## src/rtl/wrap_pkg.sv

```systemverilog
// wrap_pkg: shared constants and state type for the wrap loopback sequencer.
package wrap_pkg;

    localparam logic [31:0] WRAP_EXPECT_MASK = 32'h000F_FFFE;
    localparam int          FRONTEND_EN_BIT  = 31;
    localparam int          WRAP_FIRST_BIT   = 1;
    localparam int          WRAP_LAST_BIT    = 19;

    typedef enum logic [2:0] {
        IDLE,
        ENABLE,
        DRIVE,
        CHECK,
        DONE
    } wrap_state_e;

    function automatic logic [31:0] wrap_expect(input logic [31:0] drv);
        return drv & WRAP_EXPECT_MASK;
    endfunction

endpackage

```

## src/rtl/wrap_settle_timer.sv

```systemverilog
// wrap_settle_timer: loadable down-counter; tc is high while the count is zero.
// Load takes priority so a new interval can start on the terminal cycle.
module wrap_settle_timer #(
    parameter int W = 5
) (
    input  logic         clk,
    input  logic         reset_n,
    input  logic         load,
    input  logic [W-1:0] load_val,
    output logic         tc
);

    logic [W-1:0] cnt_q, cnt_d;

    always_comb begin
        cnt_d = cnt_q;
        if (load) begin
            cnt_d = load_val;
        end else if (cnt_q != '0) begin
            cnt_d = cnt_q - W'(1);
        end
    end

    always_ff @(posedge clk or negedge reset_n) begin
        if (!reset_n) begin
            cnt_q <= '0;
        end else begin
            cnt_q <= cnt_d;
        end
    end

    assign tc = (cnt_q == '0);

endmodule

```

## src/rtl/wrap_sequencer.sv

```systemverilog
// wrap_sequencer: walking-1 loopback self-test of the channel A wrap stage.
// Optional walking-0 second pass when WRAP_SEQ_WALKING_ZERO_EN is defined.
module wrap_sequencer
    import wrap_pkg::*;
#(
    parameter int SETTLE_CYCLES = 4,
    parameter int ENABLE_CYCLES = 16
) (
    input  logic        clk,
    input  logic        reset_n,
    input  logic        start,
    input  logic        abort,
    output logic [31:0] test_driver,
    input  logic [31:0] test_receiver,
    output logic        busy,
    output logic        done,
    output logic        pass,
    output logic [19:0] fail_mask,
    output logic [5:0]  error_count,
    output logic [4:0]  first_fail_index,
    output logic [31:0] first_fail_word
);

    localparam int CNT_MAX = (ENABLE_CYCLES > SETTLE_CYCLES) ?
                             ENABLE_CYCLES : SETTLE_CYCLES;
    localparam int CNT_W = $clog2(CNT_MAX) + 1;
    localparam logic [CNT_W-1:0] EN_LOAD  = CNT_W'(ENABLE_CYCLES - 1);
    localparam logic [CNT_W-1:0] SET_LOAD = CNT_W'(SETTLE_CYCLES - 1);
    localparam logic [31:0] EN_WORD = 32'(1) << FRONTEND_EN_BIT;

    wrap_state_e state_q, state_d;
    logic [4:0]  idx_q, idx_d;
    logic [19:0] mask_q, mask_d;
    logic [5:0]  err_q, err_d;
    logic [4:0]  fidx_q, fidx_d;
    logic [31:0] fword_q, fword_d;
    logic        done_q, done_d;
    logic        pass_q, pass_d;

    logic             load;
    logic [CNT_W-1:0] load_val;
    logic             tc;
    logic [31:0]      onehot;
    logic [31:0]      pattern;
    logic [31:0]      drv;
    logic             mismatch;
    logic             last_pass;

    assign onehot = 32'(1) << idx_q;

`ifdef WRAP_SEQ_WALKING_ZERO_EN
    logic phase_q, phase_d;
    assign pattern = phase_q ? ((EN_WORD | WRAP_EXPECT_MASK) & ~onehot)
                             : (EN_WORD | onehot);
    assign last_pass = phase_q;
`else
    assign pattern = EN_WORD | onehot;
    assign last_pass = 1'b1;
`endif

    wrap_settle_timer #(
        .W(CNT_W)
    ) u_timer (
        .clk     (clk),
        .reset_n (reset_n),
        .load    (load),
        .load_val(load_val),
        .tc      (tc)
    );

    always_comb begin
        state_d  = state_q;
        idx_d    = idx_q;
        mask_d   = mask_q;
        err_d    = err_q;
        fidx_d   = fidx_q;
        fword_d  = fword_q;
        done_d   = done_q;
        pass_d   = pass_q;
        load     = 1'b0;
        load_val = '0;
        drv      = '0;
        busy     = 1'b0;
        mismatch = 1'b0;
`ifdef WRAP_SEQ_WALKING_ZERO_EN
        phase_d  = phase_q;
`endif
        unique case (state_q)
            IDLE: begin
                if (start && !abort) begin
                    state_d  = ENABLE;
                    mask_d   = '0;
                    err_d    = '0;
                    fidx_d   = '0;
                    fword_d  = '0;
                    done_d   = 1'b0;
                    pass_d   = 1'b0;
                    load     = 1'b1;
                    load_val = EN_LOAD;
`ifdef WRAP_SEQ_WALKING_ZERO_EN
                    phase_d  = 1'b0;
`endif
                end
            end
            ENABLE: begin
                drv  = EN_WORD;
                busy = 1'b1;
                if (tc) begin
                    state_d  = DRIVE;
                    idx_d    = 5'(WRAP_FIRST_BIT);
                    load     = 1'b1;
                    load_val = SET_LOAD;
                end
            end
            DRIVE: begin
                drv  = pattern;
                busy = 1'b1;
                if (tc) begin
                    state_d = CHECK;
                end
            end
            CHECK: begin
                drv      = pattern;
                busy     = 1'b1;
                mismatch = (test_receiver != wrap_expect(pattern));
                if (mismatch) begin
                    mask_d[idx_q] = 1'b1;
                    if (err_q != 6'd63) begin
                        err_d = err_q + 6'd1;
                    end
                    // err_q still zero means no earlier mismatch this run
                    if (err_q == '0) begin
                        fidx_d  = idx_q;
                        fword_d = test_receiver;
                    end
                end
                if (idx_q == 5'(WRAP_LAST_BIT) && last_pass) begin
                    state_d = DONE;
                    done_d  = 1'b1;
                    pass_d  = (err_d == '0);
                end else begin
                    state_d  = DRIVE;
                    load     = 1'b1;
                    load_val = SET_LOAD;
                    if (idx_q == 5'(WRAP_LAST_BIT)) begin
                        idx_d = 5'(WRAP_FIRST_BIT);
`ifdef WRAP_SEQ_WALKING_ZERO_EN
                        phase_d = 1'b1;
`endif
                    end else begin
                        idx_d = idx_q + 5'd1;
                    end
                end
            end
            DONE: begin
                state_d = IDLE;
            end
            default: begin
                state_d = IDLE;
            end
        endcase
        if (abort && busy) begin
            state_d = IDLE;
            done_d  = 1'b0;
            load    = 1'b0;
        end
    end

    always_ff @(posedge clk or negedge reset_n) begin
        if (!reset_n) begin
            state_q <= IDLE;
            idx_q   <= '0;
            mask_q  <= '0;
            err_q   <= '0;
            fidx_q  <= '0;
            fword_q <= '0;
            done_q  <= 1'b0;
            pass_q  <= 1'b0;
        end else begin
            state_q <= state_d;
            idx_q   <= idx_d;
            mask_q  <= mask_d;
            err_q   <= err_d;
            fidx_q  <= fidx_d;
            fword_q <= fword_d;
            done_q  <= done_d;
            pass_q  <= pass_d;
        end
    end

`ifdef WRAP_SEQ_WALKING_ZERO_EN
    always_ff @(posedge clk or negedge reset_n) begin
        if (!reset_n) begin
            phase_q <= 1'b0;
        end else begin
            phase_q <= phase_d;
        end
    end
`endif

    assign test_driver      = drv;
    assign done             = done_q;
    assign pass             = pass_q;
    assign fail_mask        = mask_q;
    assign error_count      = err_q;
    assign first_fail_index = fidx_q;
    assign first_fail_word  = fword_q;

endmodule
```

## config.mk

```make
export PLATFORM = ihp-sg13g2
export DESIGN_NAME = wrap_sequencer
export DESIGN_NICKNAME = d
export VERILOG_FILES = /design/src/rtl/wrap_pkg.sv /design/src/rtl/wrap_settle_timer.sv /design/src/rtl/wrap_sequencer.sv
export SDC_FILE = /design/constraint.sdc
export NUM_CORES = 1
export LEC_CHECK = 0
export ABC_CLOCK_PERIOD_IN_PS = 1600
export BUFFER_PORTS_ARGS = -buffer_cell sg13g2_buf_2
export CORE_ASPECT_RATIO = 1.75
export CORE_MARGIN = 22
export CORE_UTILIZATION = 45
export CTS_BUF_LIST = sg13g2_buf_2 sg13g2_buf_4 sg13g2_buf_8
export CTS_CLUSTER_DIAMETER = 150
export DETAILED_ROUTE_END_ITERATION = 8
export PLACE_DENSITY = 0.79
export SLEW_MARGIN = 20
export SYNTH_ARGS = -nofsm -noshare
export SYNTH_HDL_FRONTEND = slang
export SYNTH_HIERARCHICAL = 1
export SYNTH_SLANG_ARGS = --single-unit
```

## constraint.sdc

```tcl
create_clock -name clk -period 1.6 [get_ports clk]
set_clock_uncertainty 0.2 [all_clocks]
set_input_delay 0.24 -clock clk [delete_from_list [all_inputs] [get_ports clk]]
set_output_delay 0.24 -clock clk [all_outputs]
set_load 0.01 [all_outputs]
```

# ---- Word level (Yosys, flattened, before mapping)
# Index checks and enable logic that the tools add are counted.
dict set report op_classes {
  n_addsub 3
  mul 0
  n_div 0
  magnitude_cmp 2
  eq_ne 16
  shift 1
  mux 46
  bitwise_logic 1
  n_reduce_logical 22
}
# operator count
set op_table {}
lappend op_table {{$pmux W32 S2} 2}
lappend op_table {{$mux W32} 3}
lappend op_table {{$mux W20} 2}
lappend op_table {{$pmux W20 S2} 1}
lappend op_table {{$mux W5} 7}
lappend op_table {{$ne A32 B20 Y1} 1}
lappend op_table {{$shl A1 B5 Y31 const A} 1}
lappend op_table {{$mux W6} 4}
lappend op_table {{$or A20 B20 Y20} 1}
lappend op_table {{$pmux W5 S2} 2}
lappend op_table {{$mux W3} 5}
lappend op_table {{$reduce_and A3 Y1} 5}
lappend op_table {{$logic_not A6 Y1} 2}
lappend op_table {{$ne A2 B2 Y1 const B} 6}
lappend op_table {{$ne A3 B3 Y1 const B} 4}
lappend op_table {{$pmux W3 S4} 1}
lappend op_table {{$pmux W4 S3} 1}
lappend op_table {{$pmux W6 S2} 1}
lappend op_table {{$mux W1} 10}
lappend op_table {{$add A6 B1 Y6 const B} 1}
lappend op_table {{$eq A3 B2 Y1 const B} 2}
lappend op_table {{$lt A5 B6 Y1 const B} 1}
lappend op_table {{$ne A6 B6 Y1 const B} 1}
lappend op_table {{$reduce_bool A2 Y1} 3}
lappend op_table {{other kinds (20)} 24}
dict set report word_totals {
  register_bits 78
  latchBits 0
  mem_bits_rw 0
  romBits 0
  output_inout_bits 98
  n_memories 0
}

# ---- Logic depth before layout (Yosys ltp)
# Gate-level depths: netlist (run 1).
dict set report logic_depth {
  depth_word 7
  mapped_depth 12
}

# ---- Cells and area by module
# Netlist (run 1), hierarchy kept.
# mod n_inst cells_per_inst area_per_inst_um2 seq_area_each_um2
set modules_own_cells {}
lappend modules_own_cells {wrap_sequencer 1 435 7393.5 3576.2}
lappend modules_own_cells {wrap_settle_timer 1 27 477.1 244.9}

# ---- Worst setup path before layout (run 1)
# OpenSTA, ideal clock, no wires.
dict set report synth_timing {
  kind {reg2reg}
  from {register idx_q[2]}
  to {register fidx_q[0] (netlist: first_fail_index[0])}
  setup_ps 122
  arrival_ps 1439
  t_required_ps 1278
  slack_ps -161
  path_stages_with_launch 12
  period_less_slack_ps 1761
  path_cell_list {dfrbpq_1 buf_8 nor2_2 nand4_1 xor2_1 and4_1 nand4_1 buf_4 and4_2 buf_16 buf_16 mux2_1}
}
dict set report synth_via {
  elab_chain_cells 4
}
# item line
set synth_lines {}
lappend synth_lines {{start, declared} wrap_sequencer.sv:32} ;# logic [4:0] idx_q, idx_d;
lappend synth_lines {{start signal, assigned} wrap_sequencer.sv:181} ;# idx_q <= idx_d;
lappend synth_lines {{$shl A1 B5 Y31} wrap_sequencer.sv:49} ;# assign onehot = 32'(1) << idx_q;
lappend synth_lines {{$ne A32 B20 Y1} wrap_sequencer.sv:125} ;# mismatch = (test_receiver != wrap_expect(pattern));
lappend synth_lines {{$ne A2 B2 Y1 (no line)} n/a}
lappend synth_lines {{$reduce_and A4 Y1 (no line)} n/a}
lappend synth_lines {{end signal, assigned} wrap_sequencer.sv:184} ;# fidx_q <= fidx_d;
lappend synth_lines {{end, declared} wrap_sequencer.sv:35} ;# logic [4:0] fidx_q, fidx_d;
# No other way between the ends.
# A chain may end at the register's enable or synchronous reset.

# ---- Final worst setup path (run 1)
dict set report layout_timing {
  from {register idx_q[2]}
  to {register fword_q[3] (netlist: first_fail_word[3])}
}
dict set report layout_via {
  elab_chain_cells 4
}
# item line
set layout_lines {}
lappend layout_lines {{$shl A1 B5 Y31} wrap_sequencer.sv:49}
lappend layout_lines {{$ne A32 B20 Y1} wrap_sequencer.sv:125}
lappend layout_lines {{$ne A2 B2 Y1 (no line)} n/a}
lappend layout_lines {{$reduce_and A4 Y1 (no line)} n/a}
lappend layout_lines {{end signal, assigned} wrap_sequencer.sv:185} ;# fword_q <= fword_d;
lappend layout_lines {{end, declared} wrap_sequencer.sv:36} ;# logic [31:0] fword_q, fword_d;
# No other way between the ends.

==> results.json, run 1 <==
{
  "netlist_area_sq_um": 7870,
  "grt_pass1_wl_um": 31300,
  "hold_slack_ns": 0.0184,
  "critPathRequiredTime_ns": 1.51,
  "cp-end-kind": "flop",
  "worst_pin_slew_ns": 0.251,
  "arrival_ns": 1.88,
  "gp_congestion": 0.552,
  "cts_tree": "built",
  "cts_max_level": 4,
  "layoutNonFillerInstCount": 769,
  "yosysUniqueCellTypes": 38,
  "maxSlewHeadroom_pct": 90.0,
  "fin_nets": 792,
  "cts-root-buf": "buf_8",
  "synthCells": 462,
  "p_leak_nw": 478,
  "cap_viol_max_count": 0,
  "vias": 4837,
  "placed_area_sq_um": 9830,
  "viasPerCell": 6.29,
  "syn_area_per_cell_sq_um": 17.0,
  "drt_iter0_markers": 403,
  "pwr-share-comb_pct": 25.8,
  "cp-start-kind": "flop",
  "wl_um": 23600,
  "antenna_found_initial": 0,
  "port_buffers": 133,
  "swShare_pct": 23.9,
  "ys_seq_area_share_pct": 48.5,
  "area_growth_pct": 45.4,
  "slew_viol_final": 0,
  "hpwlAfterDp_um": 16700,
  "clk_latency_ns": 0.23,
  "die_height_um": 219,
  "grt_pass1_vias": 4321,
  "postLayoutCellArea_sq_um": 11400,
  "dp_slack_ns": -0.375,
  "max_clock_freq_ghz": 0.509,
  "critPathKind": "reg2reg",
  "grt_max_degree": 17,
  "drt_pass1_iterations": 4,
  "setup_violations": 82,
  "diodes": 0,
  "p_clk_share_pct": 23.6,
  "p_per_area_nw_per_um2": 555,
  "finalHoldViolations": 0,
  "fillCellCount": 783,
  "drv_fanout": 1,
  "coreArea_sq_um": 17400,
  "dr_wl_metal3_um": 8370,
  "drt.antenna.violating_nets": 0,
  "r2r_cells": 11,
  "die_w_um": 144,
  "finalCritPeriodShare_pct": 123,
  "fin_crit_ns": 1.97,
  "switching_power_w": 0.00152,
  "status": "finished with violations",
  "dp_cells": 691,
  "setup_slack_ns": -0.366,
  "dieArea_sq_um": 31500,
  "start_util_pct": 45.3,
  "violations": "fanout limit, setup timing",
  "grt_overflow": 0,
  "min_path_cells": 2,
  "p_int_w": 0.00484,
  "hold_class": "in2reg",
  "path_max_fanout": 7,
  "wl_metal2_um": 13100,
  "pin_count": 134,
  "top_layer": "Metal5",
  "track_usage_pct": 9.24,
  "synth_seq_cells": 78,
  "std_cell_rows": 46,
  "drc": 0,
  "synth_ff_type": "dfrbpq_1",
  "clkTransAtPathRegs_ns": 0.03,
  "synth_nets": 498,
  "drive_gt1_share_pct": 38.0,
  "rsz0062_at_grt": "true",
  "wl_metal4_um": 2150,
  "yosys_warnings": 4,
  "numCtsBuffers": 17,
  "seqPwrFrac_pct": 50.6,
  "peakVddDrop_v": 0.00411,
  "clockBufferDepth": 2,
  "taps": 0,
  "post_drt_wl_per_cell_um": 30.7,
  "clock_sinks": 78
}
[timing repair]
action                                 in CTS  in global routing
resized for setup                          56                 60
setup endpoints to repair                  92                104
hold buffers                                1                  0
setup buffers                              37                 21
endpoints found under the hold margin       2                  0
pin swaps                                  28                 21
[worst max-delay path: stages, from the launching register on]
cell and delay [ns]:
dfrbpq_2 0.20, buf_8 0.09, nor2_2 0.09, buf_2 0.11
nand3_1 0.14, xnor2_1 0.16, nor4_2 0.14, nand4_1 0.21
and4_2 0.19, buf_8 0.11, buf_16 0.08, mux2_1 0.14
[layer usage]
| metal | vias up | global-route usage [%] |
|---|---|---|
| Metal4 | 4 | 0.495 |
| Metal2 | 2280 | 26.4 |
| Metal5 | - | 0 |
| Metal1 | 2252 | - |
| Metal3 | 301 | 11.7 |
[layout by cell type, fill, tap and decap left out, drive strengths merged, types with 3 or more instances in the layout]
cell type	netlist	layout
a221oi	5	5
a21oi	16	16
nand3b	3	3
xor2	3	3
a22oi	6	6
or3	3	3
nor2b	15	15
nor2	55	55
nand2	36	36
nand2b	12	12
nor4	7	7
buf	33	337
dfrbpq	78	78
nor3	22	22
xnor2	3	3
mux2	42	42
nand4	7	7
inv	13	15
or2	5	5
and4	8	8
and2	42	42
o21ai	32	32
nand3	12	12
[registers in the layout (all words and copies together), names as in the netlist]
name,flops
done,1
state_q,3
fail_mask,20
pass,1
error_count,6
idx_q,5
first_fail_word,32
first_fail_index,5
u_timer/cnt_q,5
[final cells by class]
class	instances	area, sq um	share of cell area, %
repair buffers	308	3240	28.3
multi-input cells	337	3760	32.9
tie cells	1	7.26	0.0634
clock inverters	2	10.9	0.0951
clock buffers	30	519	4.53
inverters	13	70.8	0.618
flip-flops and latches	78	3830	33.5
[worst paths after layout]
check	slack [ns]	endpoint	from
hold reg to reg	0.09	fail_mask[12]	fail_mask[12]
setup / recovery	-0.37	first_fail_word[3]	idx_q[2]
max in group asynchronous	0.70	first_fail_word[17]	reset_n
hold / removal	0.02	first_fail_word[18]	test_receiver[18]
setup reg to reg	-0.37	first_fail_word[3]	idx_q[2]
min in group asynchronous	0.09	state_q[2]	reset_n
[through the flow]
stage	power (W)	TNS, ns	utilization (%)
final	0.00635	-21.32	65.9
after global routing	0.00658	-28.50	65.9
after CTS	0.00621	-11.59	63.1
after detailed placement	0.00461	-19.43	56.6
after global placement	0.00456	-18.18	56.6
after floorplan	0.00402	-4.35	-
[cell families (layout without fill, tap and decap cells)]
kind of cell    Yosys count  after routing  synth area share [%]
compound gates           60             60                  7.44
xor+xnor                  6              6                  1.11
buf+inv                  46            353                  7.01
flops                    78             78                  48.5
mux                      42             42                  9.68
other cells               1              1                0.0922
simple gates            229            229                  26.1
[power groups by stage]
| stage | Sequential [W] | Combinational (W) | Clock (W) |
|---|---|---|---|
| floorplan | 0.00324 | 0.000781 | 0 |
| detailed placement | 0.00323 | 0.00138 | 0 |
| CTS | 0.00321 | 0.00151 | 0.00149 |
| finish | 0.00322 | 0.00164 | 0.00150 |
| global placement | 0.00322 | 0.00134 | 0 |
| global route | 0.00324 | 0.00175 | 0.00159 |
[synth_stat cells (11+ instances only)]
master    number  share of area [%]
nor3_1        19                2.2
nor2_1        54                5.0
inv_1         13               0.90
dfrbpq_1      78                 49
nand2b_1      11                1.3
nand2_1       35                3.2
buf_1         17                1.6
nor2b_1       14                1.6
o21ai_1       32                3.7
a21oi_1       16                1.8
and2_1        42                4.8
nand3_1       12                1.4
mux2_1        42                9.7
(Power assumes the default switching activity.)
==> inputs of run 2 (changes only) <==
Settings changed: CORE_ASPECT_RATIO 1.75 to 0.5, GPL_TIMING_DRIVEN set to 0.
==> results.json, run 2 (synthesized netlist as in run 1, its figures left out) <==
{
  "cts_tree": "built",
  "critPathKind": "reg2reg",
  "final_common_cell": "buf_2",
  "cts-root-buf": "buf_8",
  "setup_slack_ns": -0.733,
  "largest_register_ffs": 32,
  "antenna_found_initial": 0,
  "die_height_um": 138,
  "r2r_end": "first_fail_index[3]",
  "clk_latency_ns": 0.23,
  "drt.antenna.violating_nets": 0,
  "cts_max_level": 4,
  "std_cell_rows": 24,
  "violations": "fanout limit, setup timing",
  "drive_gt1_share_pct": 39.6,
  "status": "finished with violations",
  "critPathRequiredTime_ns": 1.51,
  "grt_max_degree": 17,
  "crit_path_start": "idx_q[0]",
  "total_power_w": 0.00657,
  "hpwlAfterDp_um": 16400,
  "track_usage_pct": 9.43,
  "drt_iter0_markers": 517,
  "dp_slack_ns": -1.55,
  "dp_cells": 632,
  "coreArea_sq_um": 16900,
  "cp-end-kind": "flop",
  "grt_pass1_vias": 4580,
  "clkTransAtPathRegs_ns": 0.03,
  "port_buffers": 133,
  "finalHoldViolations": 0,
  "final_cell_mix": "161 x buf_2, 89 x buf_1, 71 x dfrbpq_1",
  "numCtsBuffers": 17,
  "wl_um": 26400,
  "r2r_slack_ns": -0.73,
  "post_drt_wl_per_cell_um": 35.1,
  "fin_crit_ns": 2.33,
  "setup_violations": 88,
  "maxSlewHeadroom_pct": 89.1,
  "p_per_area_nw_per_um2": 566,
  "clockBufferDepth": 2,
  "finalCritPeriodShare_pct": 146,
  "r2r_cells": 14,
  "drc": 0,
  "fin_nets": 773,
  "reg2reg_from": "idx_q[0]",
  "taps": 0,
  "cap_viol_max_count": 0,
  "cp-start-kind": "flop",
  "rsz0062_at_grt": "true",
  "area_growth_pct": 47.5,
  "slew_viol_final": 0,
  "pin_count": 134,
  "hold_slack_ns": 0.0100,
  "drv_fanout": 1,
  "wl_metal2_um": 13200,
  "layoutNonFillerInstCount": 750,
  "p_leak_nw": 459,
  "hold_class": "in2reg",
  "clock_sinks": 78,
  "max_clock_freq_ghz": 0.429,
  "die_w_um": 231,
  "dieArea_sq_um": 31800,
  "peakVddDrop_v": 0.0129,
  "worst_pin_slew_ns": 0.274,
  "viasPerCell": 6.52,
  "start_util_pct": 46.5,
  "critical_path.endpoint": "first_fail_index[3]",
  "wl_metal4_um": 2830,
  "diodes": 0,
  "drt_pass1_iterations": 5,
  "dr_wl_metal3_um": 10100,
  "arrival_ns": 2.24,
  "gp_congestion": 0.519,
  "grt_overflow": 0,
  "vias": 4888,
  "path_max_fanout": 5,
  "grt_pass1_wl_um": 34300
}
run 2: cell types whose count changed in the layout (fill, tap and decap cells not counted), moves of 2 or more:
cell           delta
buf_1            -25
buf_16            +9
buf_2             -5
buf_4             +3
buf_8             -3
nor4_1            +3
nor4_2            -3
a21oi_1           -2
a21oi_2           +2
dlygate4sd3_1     +2
nor2_1            -2
nor2_2            +2
run 2: layout make-up:
cell class	instances	area [sq um]
clock inverter	2	10.9
clock buffer	30	519
inverter	13	72.6
multi-input combinational	337	3740
buffer	25	499
timing repair buffer	264	2930
fill	687	5330
sequential	78	3830
tie	1	7.26
run 2: worst min-delay path by stage:
stage,startpoint,end,slack (ns),depth (start not counted)
2_1_floorplan,fail_mask[15],fail_mask[15],0.09,2
3_3_place_gp,fail_mask[3],fail_mask[3],0.07,2
3_5_place_dp,fail_mask[9],fail_mask[9],0.08,2
4_1_cts,test_receiver[23],first_fail_word[23],0.001,2
5_1_grt,test_receiver[26],first_fail_word[26],0.002,2
6_report,test_receiver[26],first_fail_word[26],0.01,2
run 2: critical path: stages, from the launching register on:
cell and delay [ns]:
dfrbpq_2 0.20, buf_8 0.08, buf_16 0.07, buf_1 0.08, nor3_2 0.16, a21oi_1 0.13
nor4_1 0.23, a221oi_1 0.10, nand4_1 0.10, buf_4 0.12, buf_8 0.07, and4_2 0.23
buf_16 0.11, buf_2 0.12, mux2_1 0.20
run 2: metal layers:
layer	up-vias	GRT usage [%]	part of all wire, %
Metal2	2302	25.3	50
Metal5	-	0	0.54
Metal1	2206	-	-
Metal4	15	0.179	11
Metal3	365	13.7	38
run 2: what timing repair did:
| action | CTS | global route |
|---|---|---|
| hold buffers | 2 | 1 |
| pin swaps | 21 | 25 |
| setup buffers | 65 | 36 |
| endpoints found under the setup margin | 105 | 105 |
| hold endpoints to repair | 3 | 1 |
| resized for setup | 98 | 65 |
run 2: power by group:
| part | internal [W] | total (W) | switching [W] |
|---|---|---|---|
| sequential | 0.00308 | 0.00322 | 0.000141 |
| combinational | 0.000937 | 0.00185 | 0.000915 |
| clock | 0.000932 | 0.00151 | 0.000573 |
run 2: per-stage QoR:
stage / setup TNS [ns] / instance area [sq um] / util (%)
4_1_cts: -36.52 / 11000 / 64.8
6_report: -43.99 / 11600 / 68.6
5_1_grt: -51.10 / 11600 / 68.6
3_3_place_gp: -37.23 / 9090 / 53.7
3_5_place_dp: -80.33 / 9360 / 55.2
2_1_floorplan: -4.35 / 7880 / -
==> inputs of run 3 (changes only) <==
Settings changed: ABC_CLOCK_PERIOD_IN_PS 1600 to not set, CTS_BUF_LIST sg13g2_buf_2 sg13g2_buf_4 sg13g2_buf_8 to sg13g2_buf_8.
==> results.json, run 3 (synthesized netlist as in run 1, its figures left out) <==
{
  "wl_um": 26400,
  "grt_pass1_wl_um": 34700,
  "swShare_pct": 25.6,
  "post_drt_wl_per_cell_um": 35.2,
  "wl_metal2_um": 13300,
  "cap_viol_max_count": 0,
  "hold_class": "in2reg",
  "numCtsBuffers": 17,
  "clkTransAtPathRegs_ns": 0.03,
  "clock_sinks": 78,
  "critPathRequiredTime_ns": 1.51,
  "cts-root-buf": "buf_8",
  "p_clk_share_pct": 21.3,
  "worst_pin_slew_ns": 0.269,
  "final_util_pct": 68.7,
  "finalCritPeriodShare_pct": 143,
  "drt_pass1_iterations": 4,
  "critPathKind": "reg2reg",
  "cts_max_level": 4,
  "path_max_fanout": 5,
  "layoutNonFillerInstCount": 751,
  "viasPerCell": 6.58,
  "drc": 0,
  "final_common_cell": "buf_2",
  "p_int_w": 0.00485,
  "largest_register_ffs": 32,
  "grt_pass1_vias": 4570,
  "diodes": 0,
  "grt_overflow": 0,
  "taps": 0,
  "clockBufferDepth": 2,
  "coreArea_sq_um": 16900,
  "peakVddDrop_v": 0.0131,
  "drt.antenna.violating_nets": 0,
  "max_clock_freq_ghz": 0.436,
  "drv_fanout": 1,
  "dp_cells": 632,
  "setup_violations": 93,
  "pwr-share-comb_pct": 29.4,
  "port_buffers": 133,
  "cts_tree": "built",
  "finalHoldViolations": 0,
  "track_usage_pct": 9.58,
  "seqPwrFrac_pct": 49.3,
  "setup_slack_ns": -0.692,
  "rsz0062_at_grt": "true",
  "drive_gt1_share_pct": 38.2,
  "start_util_pct": 46.5,
  "p_per_area_nw_per_um2": 560,
  "violations": "fanout limit, setup timing",
  "slowest_stage": "nand4_1",
  "wl_metal4_um": 2840,
  "drt_iter0_markers": 459,
  "maxSlewHeadroom_pct": 89.3,
  "cp_cell_sequence": "buf_8, buf_16, buf_1, inv_2, nand4_1, xor2_1, and4_1, nand4_1, buf_4, buf_8, and4_2, buf_16, buf_2, mux2_1",
  "slowest_delay_ns": 0.24,
  "cp-start-kind": "flop",
  "switching_power_w": 0.00167,
  "slew_viol_final": 0,
  "fillCellCount": 683,
  "pin_count": 134,
  "worst-path-buf-inv": 8,
  "status": "finished with violations",
  "std_cell_rows": 24,
  "dr_wl_metal3_um": 10200,
  "final_cell_mix": "150 x buf_2, 88 x buf_1, 71 x dfrbpq_1",
  "area_growth_pct": 47.8,
  "die_height_um": 138,
  "hpwlAfterDp_um": 16400,
  "antenna_found_initial": 0,
  "clk_latency_ns": 0.23,
  "cp-end-kind": "flop",
  "multi_input_area_sq_um": 3750,
  "ff_latch_area_sq_um": 3830,
  "gp_congestion": 0.519,
  "die_w_um": 231,
  "arrival_ns": 2.20,
  "dieArea_sq_um": 31800,
  "crit_family": "buffers and inverters",
  "grt_max_degree": 17,
  "vias": 4943,
  "fin_crit_ns": 2.29,
  "fin_nets": 774,
  "p_leak_nw": 461
}
-- run 3: changes by cell type in the layout (fill, tap and decap cells not counted), sizes merged --
cell and change:
buf -13, dlygate4sd3 +1, inv +13
-- run 3: cell type report --
cell class / count / share of cell area (%)
plain buffers: 25 / 4.29
clock buffers: 17 / 3.45
clock inverters: 15 / 0.702
inverters: 13 / 0.624
multi-input cells: 337 / 32.2
flip-flops and latches: 78 / 33.0
tie cells: 1 / 0.0624
repair buffers: 265 / 25.7
-- run 3: worst paths after layout --
check                                  start                   to  slack [ns]  cells past startpoint
min in group asynchronous            reset_n         fail_mask[9]        0.19                      2
setup / recovery                    idx_q[0]  first_fail_index[2]       -0.69                     14
max in group asynchronous            reset_n  first_fail_word[16]        0.48                      4
setup reg to reg                    idx_q[0]  first_fail_index[2]       -0.69                     14
hold / removal             test_receiver[31]  first_fail_word[31]        0.01                      2
hold reg to reg                 fail_mask[7]         fail_mask[7]        0.09                      2
-- run 3: stage by stage --
step / worst slack [ns] / instance area (sq um) / TNS [ns] / power (W) / hold slack, ns
floorplan: -0.131 / 7880 / -4.35 / 0.00402 / 0.0869
global placement: -0.578 / 9090 / -37.23 / 0.00445 / 0.0714
detailed placement: -1.55 / 9360 / -80.33 / 0.00454 / 0.0752
CTS: -0.644 / 10900 / -36.53 / 0.00621 / 0.000805
global route: -0.811 / 11600 / -50.35 / 0.00671 / -0.00450
finish: -0.692 / 11600 / -42.01 / 0.00652 / 0.0113
-- run 3: power groups by stage --
stage | sequential, W | combinational (W) | clock, W
after floorplan | 0.00324 | 0.000781 | 0
after global placement | 0.00321 | 0.00124 | 0
after detailed placement | 0.00322 | 0.00132 | 0
after CTS | 0.00321 | 0.00163 | 0.00138
after global routing | 0.00324 | 0.00202 | 0.00146
final | 0.00321 | 0.00191 | 0.00139
-- run 3: per-layer routing --
metal   vias to the layer above  GRT usage [%]  part of all wire (%)
Metal1                     2203              -                     -
Metal2                     2374           25.8                    50
Metal3                      354           13.7                    39
Metal4                       12          0.331                    11
Metal5                        -              0                  0.26
-- run 3: worst register-to-register path: stages (launching register included) --
cell      delay, ns
dfrbpq_2       0.19
buf_8          0.08
buf_16         0.07
buf_1          0.10
inv_2          0.06
nand4_1        0.24
xor2_1         0.16
and4_1         0.17
nand4_1        0.18
buf_4          0.13
buf_8          0.07
and4_2         0.13
buf_16         0.10
buf_2          0.12
mux2_1         0.17
-- run 3: what timing repair did --
item                                    4_1_cts  5_1_grt
endpoints found under the setup margin      105      106
pin swaps                                    22       26
resized for setup                            98       72
hold buffers                                  2        2
endpoints found under the hold margin         3        2
setup buffers                                66       36
